### src/rtl/axi4lite_pkg.sv
// Shared types and response codes for the AXI4-Lite register file.
package axi4lite_pkg;

    localparam logic [1:0] RESP_OKAY   = 2'b00;
    localparam logic [1:0] RESP_SLVERR = 2'b10;

    typedef enum logic [1:0] {
        W_IDLE,
        W_HAVE_AW,
        W_HAVE_W,
        W_RESP
    } wr_state_t;

    typedef enum logic {
        R_IDLE,
        R_DATA
    } rd_state_t;

endpackage

### src/rtl/axi4lite_wr_ch.sv
// AXI4-Lite write channel: AW/W join FSM, address/data latches and B response.
// Byte-lane masking is enabled by defining AXIL_WSTRB_EN; otherwise every write is full-word.
module axi4lite_wr_ch
    import axi4lite_pkg::*;
#(
    parameter int ADDR_W = 8,
    parameter int DATA_W = 32,
    parameter int OFS    = 2,
    parameter int IDX_W  = ADDR_W - OFS
) (
    input  logic                clk,
    input  logic                reset,
    input  logic                en_i,
    input  logic [ADDR_W-1:0]   s_awaddr,
    input  logic                s_awvalid,
    output logic                s_awready,
    input  logic [DATA_W-1:0]   s_wdata,
    input  logic [DATA_W/8-1:0] s_wstrb,
    input  logic                s_wvalid,
    output logic                s_wready,
    output logic [1:0]          s_bresp,
    output logic                s_bvalid,
    input  logic                s_bready,
    input  logic                err_i,
    output logic                commit_o,
    output logic [IDX_W-1:0]    idx_o,
    output logic [DATA_W-1:0]   data_o,
    output logic [DATA_W-1:0]   mask_o
);

    localparam int STRB_W = DATA_W / 8;

    wr_state_t            state_q, state_d;
    logic [ADDR_W-1:0]    addr_q;
    logic [DATA_W-1:0]    data_q;
    logic [STRB_W-1:0]    strb_q;
    logic [1:0]           bresp_q;
    logic [ADDR_W-1:0]    addr_sel;
    logic [STRB_W-1:0]    strb_sel;
    logic                 aw_hs;
    logic                 w_hs;

    assign s_awready = en_i && (state_q == W_IDLE || state_q == W_HAVE_W);
    assign s_wready  = en_i && (state_q == W_IDLE || state_q == W_HAVE_AW);
    assign aw_hs     = s_awvalid && s_awready;
    assign w_hs      = s_wvalid && s_wready;
    assign s_bvalid  = (state_q == W_RESP);
    assign s_bresp   = bresp_q;

    // The commit may use the live channel or the latched copy, depending on which half arrived first.
    always_comb begin
        state_d  = state_q;
        commit_o = 1'b0;
        addr_sel = s_awaddr;
        data_o   = s_wdata;
        strb_sel = s_wstrb;
        case (state_q)
            W_IDLE: begin
                if (aw_hs && w_hs) begin
                    commit_o = 1'b1;
                    state_d  = W_RESP;
                end else if (aw_hs) begin
                    state_d = W_HAVE_AW;
                end else if (w_hs) begin
                    state_d = W_HAVE_W;
                end
            end
            W_HAVE_AW: begin
                addr_sel = addr_q;
                if (w_hs) begin
                    commit_o = 1'b1;
                    state_d  = W_RESP;
                end
            end
            W_HAVE_W: begin
                data_o   = data_q;
                strb_sel = strb_q;
                if (aw_hs) begin
                    commit_o = 1'b1;
                    state_d  = W_RESP;
                end
            end
            W_RESP: begin
                if (s_bready) begin
                    state_d = W_IDLE;
                end
            end
            default: state_d = W_IDLE;
        endcase
    end

    assign idx_o = addr_sel[ADDR_W-1:OFS];

    logic unused_addr_bits;
    assign unused_addr_bits = ^addr_sel[OFS-1:0];

`ifdef AXIL_WSTRB_EN
    for (genvar gi = 0; gi < STRB_W; gi++) begin : g_mask
        assign mask_o[gi*8 +: 8] = {8{strb_sel[gi]}};
    end
`else
    logic unused_strb;
    assign unused_strb = ^strb_sel;
    assign mask_o      = '1;
`endif

    always_ff @(posedge clk or negedge reset) begin
        if (!reset) begin
            state_q <= W_IDLE;
            addr_q  <= '0;
            data_q  <= '0;
            strb_q  <= '0;
            bresp_q <= RESP_OKAY;
        end else begin
            state_q <= state_d;
            if (aw_hs) begin
                addr_q <= s_awaddr;
            end
            if (w_hs) begin
                data_q <= s_wdata;
                strb_q <= s_wstrb;
            end
            if (commit_o) begin
                bresp_q <= err_i ? RESP_SLVERR : RESP_OKAY;
            end
        end
    end

endmodule

### src/rtl/axi4lite_regfile.sv
// Parametrised AXI4-Lite register file: register array, read FSM and address decode.
// Define AXIL_WSTRB_EN to honour per-byte write strobes.
module axi4lite_regfile
    import axi4lite_pkg::*;
#(
    parameter int                 ADDR_W    = 8,
    parameter int                 DATA_W    = 32,
    parameter int                 NUM_REGS  = 16,
    parameter logic [DATA_W-1:0]  RESET_VAL = '0
) (
    input  logic                         clk,
    input  logic                         reset,
    input  logic [ADDR_W-1:0]            s_awaddr,
    input  logic                         s_awvalid,
    output logic                         s_awready,
    input  logic [DATA_W-1:0]            s_wdata,
    input  logic [DATA_W/8-1:0]          s_wstrb,
    input  logic                         s_wvalid,
    output logic                         s_wready,
    output logic [1:0]                   s_bresp,
    output logic                         s_bvalid,
    input  logic                         s_bready,
    input  logic [ADDR_W-1:0]            s_araddr,
    input  logic                         s_arvalid,
    output logic                         s_arready,
    output logic [DATA_W-1:0]            s_rdata,
    output logic [1:0]                   s_rresp,
    output logic                         s_rvalid,
    input  logic                         s_rready,
    output logic [NUM_REGS*DATA_W-1:0]   regs_o
);

    localparam int OFS   = $clog2(DATA_W / 8);
    localparam int IDX_W = ADDR_W - OFS;
    localparam logic [IDX_W:0] NUM_REGS_L = (IDX_W + 1)'(NUM_REGS);

    logic              en_q;
    logic              wr_commit;
    logic              wr_err;
    logic [IDX_W-1:0]  wr_idx;
    logic [DATA_W-1:0] wr_data;
    logic [DATA_W-1:0] wr_mask;

    // Readys stay low until the first edge after reset release.
    always_ff @(posedge clk or negedge reset) begin
        if (!reset) begin
            en_q <= 1'b0;
        end else begin
            en_q <= 1'b1;
        end
    end

    axi4lite_wr_ch #(
        .ADDR_W (ADDR_W),
        .DATA_W (DATA_W),
        .OFS    (OFS),
        .IDX_W  (IDX_W)
    ) u_wr_ch (
        .clk       (clk),
        .reset     (reset),
        .en_i      (en_q),
        .s_awaddr  (s_awaddr),
        .s_awvalid (s_awvalid),
        .s_awready (s_awready),
        .s_wdata   (s_wdata),
        .s_wstrb   (s_wstrb),
        .s_wvalid  (s_wvalid),
        .s_wready  (s_wready),
        .s_bresp   (s_bresp),
        .s_bvalid  (s_bvalid),
        .s_bready  (s_bready),
        .err_i     (wr_err),
        .commit_o  (wr_commit),
        .idx_o     (wr_idx),
        .data_o    (wr_data),
        .mask_o    (wr_mask)
    );

    assign wr_err = {1'b0, wr_idx} >= NUM_REGS_L;

    for (genvar gi = 0; gi < NUM_REGS; gi++) begin : g_reg
        logic [DATA_W-1:0] reg_q;
        always_ff @(posedge clk or negedge reset) begin
            if (!reset) begin
                reg_q <= RESET_VAL;
            end else if (wr_commit && !wr_err && wr_idx == IDX_W'(gi)) begin
                reg_q <= (reg_q & ~wr_mask) | (wr_data & wr_mask);
            end
        end
        assign regs_o[gi*DATA_W +: DATA_W] = reg_q;
    end

    rd_state_t         rd_state_q, rd_state_d;
    logic [DATA_W-1:0] rdata_q;
    logic [1:0]        rresp_q;
    logic [IDX_W-1:0]  ar_idx;
    logic              ar_err;
    logic              ar_hs;
    logic [DATA_W-1:0] rd_word;

    assign ar_idx    = s_araddr[ADDR_W-1:OFS];
    assign ar_err    = {1'b0, ar_idx} >= NUM_REGS_L;
    assign s_arready = en_q && (rd_state_q == R_IDLE);
    assign ar_hs     = s_arvalid && s_arready;
    assign s_rvalid  = (rd_state_q == R_DATA);
    assign s_rdata   = rdata_q;
    assign s_rresp   = rresp_q;

    logic unused_araddr_bits;
    assign unused_araddr_bits = ^s_araddr[OFS-1:0];

    // Sampling pre-edge register contents gives old-value semantics on a same-edge write.
    always_comb begin
        rd_word = '0;
        for (int i = 0; i < NUM_REGS; i++) begin
            if (ar_idx == IDX_W'(i)) begin
                rd_word = regs_o[i*DATA_W +: DATA_W];
            end
        end
    end

    always_comb begin
        rd_state_d = rd_state_q;
        case (rd_state_q)
            R_IDLE:  if (ar_hs) rd_state_d = R_DATA;
            R_DATA:  if (s_rready) rd_state_d = R_IDLE;
            default: rd_state_d = R_IDLE;
        endcase
    end

    always_ff @(posedge clk or negedge reset) begin
        if (!reset) begin
            rd_state_q <= R_IDLE;
            rdata_q    <= '0;
            rresp_q    <= RESP_OKAY;
        end else begin
            rd_state_q <= rd_state_d;
            if (ar_hs) begin
                rdata_q <= ar_err ? '0 : rd_word;
                rresp_q <= ar_err ? RESP_SLVERR : RESP_OKAY;
            end
        end
    end

endmodule

### config.mk
export PLATFORM = asap7
export DESIGN_NAME = axi4lite_regfile
export DESIGN_NICKNAME = d
export VERILOG_FILES = /design/src/rtl/axi4lite_pkg.sv /design/src/rtl/axi4lite_wr_ch.sv /design/src/rtl/axi4lite_regfile.sv
export SDC_FILE = /design/constraint.sdc
export NUM_CORES = 1
export LEC_CHECK = 0
export BUFFER_PORTS_ARGS = -buffer_cell BUFx2_ASAP7_75t_R
export CORE_MARGIN = 2.5
export CORE_UTILIZATION = 45
export CORNER = BC
export DETAILED_ROUTE_END_ITERATION = 10
export GPL_TIMING_DRIVEN = 0
export HOLD_SLACK_MARGIN = 6.0
export PLACE_DENSITY = 0.68
export REMOVE_ABC_BUFFERS = 1
export SETUP_SLACK_MARGIN = 20.0
export SLEW_MARGIN = 20
export SYNTH_ARGS = -nofsm -noshare
export SYNTH_HDL_FRONTEND = slang
export SYNTH_SLANG_ARGS = --single-unit
### constraint.sdc
# times in ps, capacitances in fF
create_clock -name clk -period 340 [get_ports clk]
set_clock_uncertainty 5 [all_clocks]
set_input_delay 68 -clock clk [delete_from_list [all_inputs] [get_ports clk]]
set_output_delay 68 -clock clk [all_outputs]
set_load 1 [all_outputs]
==> qor.txt, run 1 <==
critical path arrival: 430 ps
Worst-Skew Late Latency: 75 ps
Tcrit/Tclk final: 112%
Worst EP required: 391 ps
Worst-Margin Slew: 306 ps
H-tree levels: 2
part of the power in combinational logic: 39.9%
1st-pass router iterations: 4
Synth cell types: 31
synth-to-layout area growth: 19.5%
Fin. Hold Viols: 0
Int Pwr: 7.86 mW
Die W: 36.6 um
most crowded layer after global routing: M2
Syn Area/Cell: 0.142 um2
register area share after synthesis: 49.7%
Total GRT Usage: 13.2%
post-layout util: 54.3%
fill count: 5449
Clock Power Share: 16.9%
I/O Buffers: 601
nets@finish: 4307
dpl hpwl: 10.8 mm
post-route ant nets: 0
switching share of total power: 35.8%
final slew viol count: 0
Leakage: 351 nW
crit start category: flip-flop
WS Path Type: reg2reg
Inserted Clock Buffers: 34
Hold/Removal Path Class: in2reg
CTS tree: built
Cell Pwr Density: 22800 mW/mm2
mapped cell area: 449 um2
hold_ws: 11.9 ps
VDD IR-drop max: 8.88 mV
Sw Pwr: 4.38 mW
Clock Sink Count: 588
Die H: 36.6 um
final setup vio count: 27
largest net degree at the start of global routing: 94
DR vias: 36400
M3 Track Usage GR: 26.4%
Rel. slew slack: 4.26%
Worst Setup End Kind: flip-flop
IO Pins: 612
ratio of cells with drive above 1 in the final layout: 37.1%
CTS Root Cell: BUFx8
Multi-input gate area: 182 um2
grt ovf: 0
antenna diode count: 0
crit-path max FO: 64
final wirelength: 15.7 mm
vias per cell: 7.97
run status: complete, but fails checks
Post-Synthesis Cells: 3166
vias in the first global route: 29300
# DRC: 0
sequential share of power: 43.2%
Worst-path clk slew: 18 ps
Max Fclk: 2630 MHz
first-pass GRT wire length: 21.2 mm
storage element area: 223 um2
Starting Density: 45.4%
row cnt: 116
core area: 988 um2
die area: 0.00134 mm2
routability congestion estimate: 0.591
RSZ-0062 raised after global routing: true
setup ws final: -39.7 ps
WL per Instance: 3.44 um
Final Critical Period: 380 ps
Yosys reg bits: 588
Synth warnings: 1
clock tree buffer depth: 3
M4 Usage GRT: 6.78%
drt initial violations: 956
Global Route M2 Usage: 28.8%
failing checks: setup timing
max cap viols: 0
## through the flow
step / std cells / setup slack, ps / TNS, ps / instance area (um2) / power [mW]
2_1_floorplan: 3512 / -116 / -57776 / 453 / 8.22
3_3_place_gp: 4404 / -571 / -400276 / 505 / 10.3
3_5_place_dp: 4432 / -95.3 / -22851 / 514 / 10.2
4_1_cts: 4542 / 20.2 / 0 / 533 / 12.2
5_1_grt: 4561 / -33.7 / -487 / 536 / 12.6
6_report: 4561 / -39.7 / -525 / 536 / 12.2
## worst paths after layout
kind | slack [ps] | start | cells after the start | to
worst min register to register | 34 | s_rdata[28] | 1 | s_rdata[28]
worst max register to register | -40 | u_wr_ch.state_q[1] | 9 | g_reg[8].reg_q[12]
worst min-delay path | 12 | s_wdata[6] | 3 | u_wr_ch.data_q[6]
min in group asynchronous | 20 | reset | 4 | g_reg[15].reg_q[4]
worst max-delay path | -40 | u_wr_ch.state_q[1] | 9 | g_reg[8].reg_q[12]
max in group asynchronous | 74 | reset | 7 | g_reg[4].reg_q[30]
## cells by family (layout without fill, tap and decap cells)
group / Yosys count / count (layout) / synth area share [%]
other: 2 / 591 / 0.0195
AND/OR/NAND/NOR: 742 / 744 / 14.5
flip-flops: 588 / 588 / 49.7
buffers and inverters: 804 / 1317 / 10.3
AO/OA/AOI/OAI: 1030 / 1030 / 25.4
## power groups by stage
stage / Clock, mW / Combinational [mW] / Sequential [mW]
floorplan: 0 / 3.04 / 5.18
global placement: 0 / 4.77 / 5.50
detailed placement: 0 / 4.82 / 5.34
CTS: 2.06 / 4.88 / 5.27
global route: 2.13 / 5.11 / 5.35
finish: 2.07 / 4.88 / 5.29
## sequential cells by signal, indices dropped and copies added (netlist names)
name / cells
en_q: 1
g.reg_q: 512
s_rdata: 32
s_rresp: 1
s_rvalid: 1
u_wr_ch.addr_q: 6
u_wr_ch.data_q: 32
u_wr_ch.s_bresp: 1
u_wr_ch.state_q: 2
## synthesized netlist by cell type (all sizes together)
master / instances / share of area (%)
DFFASRHQN: 588 / 50
OA21: 581 / 13
INV: 561 / 5.5
NAND2: 524 / 10
BUF: 243 / 4.8
AO21: 171 / 3.3
NOR2: 82 / 1.6
OA211: 73 / 1.9
AO221: 53 / 1.7
OA22: 53 / 1.7
AND3: 45 / 0.88
OR2: 42 / 0.82
OA222: 41 / 1.6
OR3: 23 / 0.45
AOI221: 18 / 0.82
AOI21: 11 / 0.29
OAI21: 10 / 0.26
AND2: 9 / 0.18
AND4: 9 / 0.20
AO22: 9 / 0.26
AOI22: 9 / 0.29
OR4: 4 / 0.091
OR5: 4 / 0.10
AOI211: 1 / 0.039
TIEHI: 1 / 0.0097
TIELO: 1 / 0.0097
## worst max-delay path: stages (launching register included)
cell,delay (ps)
DFFASRHQNx1,44
BUFx3,19
BUFx4f,18
AND4x1,25
AOI21x1,14
OR3x2,34
BUFx3,16
OR2x6,30
NAND2x1,36
OA21x2,21
## cell usage in the layout, fill, tap and decap left out, types with 10 or more instances in the layout
cell         netlist  layout
OA222x2           41      41
BUFx3             47      16
AO21x1           171     171
BUFx16f            0      57
AND3x1            45      43
OR2x6              0      12
DFFASRHQNx1      588     588
OAI21x1           10      10
NAND2x1          524     513
TIEHIx1            1     589
OR3x1             22      17
INVx1            560     560
AO221x1           53      53
OA22x2            53      53
OA21x2           581     581
BUFx2            142     650
AOI221x1          18      18
OR2x2             42      28
NAND2x2            0      11
NOR2x1            82      80
BUFx8              0      10
AOI21x1           11      11
OA211x2           73      73
## layer usage
| metal | vias to the layer above | wire, um |
|---|---|---|
| M1 | 11800 | - |
| M2 | 20600 | 5090 |
| M3 | 3362 | 7390 |
| M4 | 518 | 2550 |
| M5 | 8 | 664 |
| M6 | 0 | 6 |
| M7 | - | 0 |
## layout make-up
cell class	instances	area share (%)
multi-input cells	1774	33.9
clock buffers	49	2.43
repair buffers	698	11.0
flip-flops and latches	588	41.6
clock inverters	9	0.150
inverters	561	4.58
well taps	291	1.58
tie cells	591	4.82
## what timing repair did
item                                    4_1_cts  5_1_grt
pin swaps                                     3        8
gates cloned                                  0        4
endpoints found under the hold margin        85        0
hold buffers                                 45        0
setup buffers                                 7       11
endpoints found under the setup margin      534      147
gates resized for setup                      28       22
No activity file was read; power rests on OpenSTA's default activity.
==> inputs of run 2 (changes only) <==
Settings changed: SETUP_SLACK_MARGIN 20.0 to 5.0.
==> qor.txt, run 2 (synthesis results as in run 1) <==
run status: complete, but fails checks
failing checks: setup timing
Rel. slew slack: 21.2% (+17 points)
Die W: 36.6 um (unchanged)
antenna diode count: 0 (unchanged)
dpl hpwl: 10.8 mm (unchanged)
Max Fclk: 2930 MHz (+11%)
Fin. Hold Viols: 0 (unchanged)
crit start category: flip-flop
max reg flops: 512 (unchanged)
Worst-Skew Late Latency: 74 ps (about the same)
CTS tree: built
Post-Place Worst Slack: -95.3 ps (unchanged)
nets@finish: 4297 (-0.23%)
dpl cell area: 514 um2 (unchanged)
WL per Instance: 3.41 um (-0.93%)
Starting Density: 45.4% (unchanged)
post-route ant nets: 0 (unchanged)
post-route cell area: 535 um2 (-0.19%)
clock tree buffer depth: 3 (unchanged)
# DRC: 0 (unchanged)
DRT M2 WL: 5.01 mm (-1.6%)
WS Path Type: reg2reg
grt ovf: 0 (unchanged)
Hold/Removal Path Class: in2reg
register with the most flip-flops: g.reg_q
max cap viols: 0 (unchanged)
routed wl M4: 2.50 mm (-2.1%)
DR vias: 36200 (-0.48%)
fin cells: 4551 (-0.22%)
M3 wire length: 7.34 mm (-0.58%)
Worst-Margin Slew: 252 ps (-54.2 ps)
RSZ-0062 raised after global routing: true
Worst EP required: 391 ps (about the same)
Die H: 36.6 um (unchanged)
Cells after DPL: 4432 (unchanged)
vias in the first global route: 29300 (-0.027%)
critical path arrival: 392 ps (-38 ps)
vias per cell: 7.95 (-0.26%)
ratio of cells with drive above 1 in the final layout: 36.8% (-0.27 points)
VDD IR-drop max: 8.76 mV (-1.3%)
row cnt: 116 (unchanged)
largest net degree at the start of global routing: 94 (unchanged)
Cell Pwr Density: 22800 mW/mm2 (about the same)
final setup vio count: 4 (-85%)
Tcrit/Tclk final: 100% (-11 points)
Leakage: 350 nW (-0.27%)
commonest non-fill, non-tap cell in the layout: BUFx2
Worst Setup End Kind: flip-flop
die area: 0.00134 mm2 (unchanged)
CTS Root Cell: BUFx8
synth-to-layout area growth: 19.3%
crit-path max FO: 40 (-38%)
setup ws final: -1.47 ps (+38.2 ps)
first-pass GRT wire length: 21.2 mm (about the same)
Inserted Clock Buffers: 34 (unchanged)
most frequent cells in the layout: BUFx2 (650), TIEHIx1 (589), DFFASRHQNx1 (588), OA21x2 (581), INVx1 (560)
final wirelength: 15.5 mm (-1.1%)
IO Pins: 612 (unchanged)
Worst-path clk slew: 18 ps (about the same)
Final Critical Period: 341 ps (-38.2 ps)
1st-pass router iterations: 4 (unchanged)
hold_ws: 12.3 ps (+0.435 ps)
post-layout util: 54.2% (-0.10 points)
drt initial violations: 1047 (+9.5%)
H-tree levels: 2 (unchanged)
core area: 988 um2 (unchanged)
Clock Sink Count: 588 (unchanged)
I/O Buffers: 601 (unchanged)
routability congestion estimate: 0.591 (unchanged)
Total GRT Usage: 13.2% (about the same)
final slew viol count: 0 (unchanged)
run 2: cell count changes in the layout (fill, tap and decap cells not counted), moves of 2 or more:
| cell | before | now |
|---|---|---|
| BUFx3 | 16 | 8 |
| NAND2x1 | 513 | 516 |
| NAND2x2 | 11 | 8 |
| OR2x6 | 12 | 9 |
| BUFx10 | 5 | 7 |
| BUFx16f | 57 | 59 |
| BUFx8 | 10 | 8 |
| NOR2x2 | 3 | 1 |
| OR2x4 | 3 | 5 |
| OR3x2 | 4 | 6 |
| OR3x4 | 2 | 0 |
run 2: repair_timing:
item                                   CTS  global route
resized for setup                       17            20
setup endpoints to repair              495           130
setup buffers                            4             4
pin swaps                                1             5
cloned                                   0             0
hold buffers                            45             0
endpoints found under the hold margin   85             0
run 2: worst paths after layout:
check	from	end	slack (ps)	cells after the start
worst min-delay path	s_wdata[6]	u_wr_ch.data_q[6]	12	3
worst max-delay path	u_wr_ch.state_q[1]	g_reg[8].reg_q[12]	-1	9
worst max register to register	u_wr_ch.state_q[1]	g_reg[8].reg_q[12]	-1	9
min in group asynchronous	reset	g_reg[15].reg_q[4]	21	4
max in group asynchronous	reset	g_reg[3].reg_q[30]	80	7
worst min register to register	s_rdata[28]	s_rdata[28]	34	1
run 2: worst max-delay path, stage by stage (launching register included):
cell	delay [ps]
DFFASRHQNx1	45
BUFx3	19
BUFx3	20
AND4x1	26
AOI21x1	14
OR3x2	34
OR2x6	30
BUFx16f	27
NAND2x2	22
OA21x2	18
run 2: routing by layer:
layer | global-route usage (%) | vias to the layer above | part of all wire, %
M1 | - | 11800 | -
M2 | 28.8 | 20500 | 32
M3 | 26.4 | 3303 | 47
M4 | 6.62 | 536 | 16
M5 | 3.17 | 12 | 4.3
M6 | 0 | 0 | 0.039
M7 | 0 | - | 0
run 2: where the power goes:
group / internal, mW / leakage [nW] / switching (mW)
clock network: 1.09 / 13.5 / 0.981
logic: 2.53 / 261 / 2.33
registers: 4.24 / 75.3 / 1.05
total: 7.85 / 350 / 4.36
run 2: layout make-up:
| cell class | instances | area [um2] |
|---|---|---|
| multi-input cells | 1772 | 181 |
| well taps | 291 | 8.49 |
| flip-flops and latches | 588 | 223 |
| fillers | 5440 | 453 |
| repair buffers | 690 | 58.5 |
| tie cells | 591 | 25.9 |
| clock buffers | 49 | 13.0 |
| inverters | 561 | 24.6 |
| clock inverters | 9 | 0.802 |
run 2: per-stage QoR:
step	setup TNS [ps]	power (mW)
CTS	0	12.2
global route	0	12.6
global placement	-400276	10.3
finish	-3.11	12.2
floorplan	-57776	8.22
detailed placement	-22851	10.2
==> inputs of run 3 (changes only) <==
Settings changed: BUFFER_PORTS_ARGS -buffer_cell BUFx2_ASAP7_75t_R to unset, DONT_BUFFER_PORTS set to 1, PLACE_DENSITY 0.68 to unset, TNS_END_PERCENT set to 1.
==> qor.txt, run 3 (synthesis results as in run 1) <==
drt initial violations: 936 (-11%)
setup ws final: -6.56 ps (-5.09 ps)
CTS tree: built
WS Path Type: reg2reg
Starting Density: 45.4% (unchanged)
grt ovf: 0 (unchanged)
post-layout power: 11.3 mW (-7.4%)
die area: 0.00134 mm2 (unchanged)
run status: complete, but fails checks
IO Pins: 612 (unchanged)
vias per cell: 8.49 (+6.7%)
core area: 988 um2 (unchanged)
crit start category: flip-flop
WL per Instance: 3.84 um (+13%)
Worst-path clk slew: 14 ps (-4 ps)
crit-path max FO: 64 (+60%)
CTS Root Cell: BUFx8
antenna diode count: 0 (unchanged)
Die H: 36.6 um (unchanged)
Worst Setup End Kind: flip-flop
register with the most flip-flops: g.reg_q
max cap viols: 0 (unchanged)
dpl hpwl: 10.5 mm (-3.1%)
Worst-Skew Late Latency: 72 ps (-3 ps)
max reg flops: 512 (unchanged)
Inserted Clock Buffers: 34 (unchanged)
synth-to-layout area growth: 10.4%
Tcrit/Tclk final: 102% (+1.5 points)
routability congestion estimate: 0.579 (-2.1%)
CP delay by family, top: simple AND/OR/NAND/NOR gates
final slew viol count: 0 (unchanged)
Rel. slew slack: 17.2% (-4.0 points)
Clock Sink Count: 588 (unchanged)
Hold/Removal Path Class: in2reg
first-pass GRT wire length: 20.5 mm (-3.3%)
row cnt: 116 (unchanged)
post-route ant nets: 0 (unchanged)
clock tree buffer depth: 3 (unchanged)
Total GRT Usage: 13.0% (-0.28 points)
Worst-Margin Slew: 265 ps (+12.8 ps)
VDD IR-drop max: 7.76 mV (-11%)
Die W: 36.6 um (unchanged)
flop-to-flop setup slack: -7 ps (-5 ps)
critical path arrival: 397 ps (+5 ps)
1st-pass router iterations: 4 (unchanged)
Worst EP required: 390 ps (about the same)
I/O Buffers: 0 (-100%)
Fin. Hold Viols: 0 (unchanged)
# DRC: 0 (unchanged)
Crit-path slowest cell: DFFASRHQNx1
post-layout util: 50.2% (-4.0 points)
failing checks: setup timing
nets@finish: 3739 (-13%)
H-tree levels: 2 (unchanged)
Cell Pwr Density: 22800 mW/mm2 (about the same)
most used cell, CP: OR3x2
ratio of cells with drive above 1 in the final layout: 27.1% (-9.7 points)
crit-path max cell delay: 52 ps (+7 ps)
most frequent cells in the layout: TIEHIx1 (589), DFFASRHQNx1 (588), OA21x2 (581), INVx1 (560), NAND2x1 (518)
Leakage: 301 nW (-14%)
Final Critical Period: 347 ps (+5.09 ps)
vias in the first global route: 26600 (-9.3%)
fill count: 5300 (-2.6%)
commonest non-fill, non-tap cell in the layout: TIEHIx1
DR vias: 33900 (-6.3%)
critical path, cell by cell: INVx3 -> OR3x2 -> AO22x2 -> OR3x2 -> OR2x6 -> NAND2x1 -> OA21x2
final setup vio count: 16 (+12)
largest net degree at the start of global routing: 166 (+77%)
final wirelength: 15.3 mm (-1.2%)
Max Fclk: 2890 MHz (-1.5%)
count of buffer and inverter cells on the critical path: 1 (-2)
RSZ-0062 raised after global routing: true
[run 3: changes by cell type in the layout (fill, tap and decap cells not counted), moves of 3 or more]
cell     before  now
BUFx24        0    5
BUFx3         8    3
BUFx6f        0    3
OR3x1        17   20
BUFx16f      59   52
OR2x4         5    9
BUFx2       650   94
BUFx8         8   13
OR3x2         6    3
[run 3: worst paths after layout]
kind                                     from             endpoint  cells after the start
setup / recovery           u_wr_ch.state_q[0]  g_reg[10].reg_q[27]                      7
hold / removal                       s_rready             s_rvalid                      3
setup reg to reg           u_wr_ch.state_q[0]  g_reg[10].reg_q[27]                      7
hold reg to reg                   s_rdata[16]          s_rdata[16]                      1
max in group asynchronous               reset   g_reg[5].reg_q[12]                      6
min in group asynchronous               reset    g_reg[8].reg_q[0]                      2
[run 3: power by group]
part / leakage (nW) / switching [mW] / internal (mW)
clock: 14.0 / 0.969 / 1.14
sequential: 75.3 / 1.05 / 4.23
combinational: 212 / 2.09 / 1.83
[run 3: cell type report]
type | count | area [um2] | share of cell area, %
Inverter | 561 | 24.6 | 4.96
Sequential cell | 588 | 223 | 45.0
Multi-Input combinational cell | 1772 | 181 | 36.5
Tie cell | 591 | 25.9 | 5.22
Clock inverter | 7 | 0.860 | 0.174
Timing Repair Buffer | 132 | 18.3 | 3.69
Clock buffer | 53 | 13.8 | 2.78
Tap cell | 291 | 8.49 | 1.71
[run 3: stage by stage]
stage / instance area [um2] / setup slack, ps / std cells / hold slack [ps] / setup TNS (ps)
2_1_floorplan: 453 / -116 / 3512 / 32.2 / -57776
4_1_cts: 491 / 5.22 / 3978 / 6.17 / 0
6_report: 495 / -6.56 / 3995 / 12.7 / -49.1
3_3_place_gp: 461 / -226 / 3803 / 33.4 / -111608
3_5_place_dp: 469 / -76.1 / 3825 / 33.4 / -22131
5_1_grt: 495 / -11.1 / 3995 / 7.17 / -201
[run 3: layer usage]
metal | track usage [%] | vias up | wire [um]
M4 | 6.30 | 443 | 2320
M3 | 25.0 | 2975 | 7000
M2 | 29.8 | 19800 | 5420
M7 | 0 | - | 0
M1 | - | 10700 | -
M6 | 0 | 2 | 0
M5 | 2.73 | 4 | 588
[run 3: repair_timing]
item	CTS	global route
setup buffers	3	0
resized for setup	18	12
hold buffers	90	0
pin swaps	0	2
endpoints found under the hold margin	93	0
setup endpoints to repair	464	166
[run 3: worst reg2reg max path, stage by stage (launching register included)]
cell and delay (ps):
DFFASRHQNx1 52, INVx3 14, OR3x2 46, AO22x2 33, OR3x2 33, OR2x6 35, NAND2x1 94, OA21x2 20
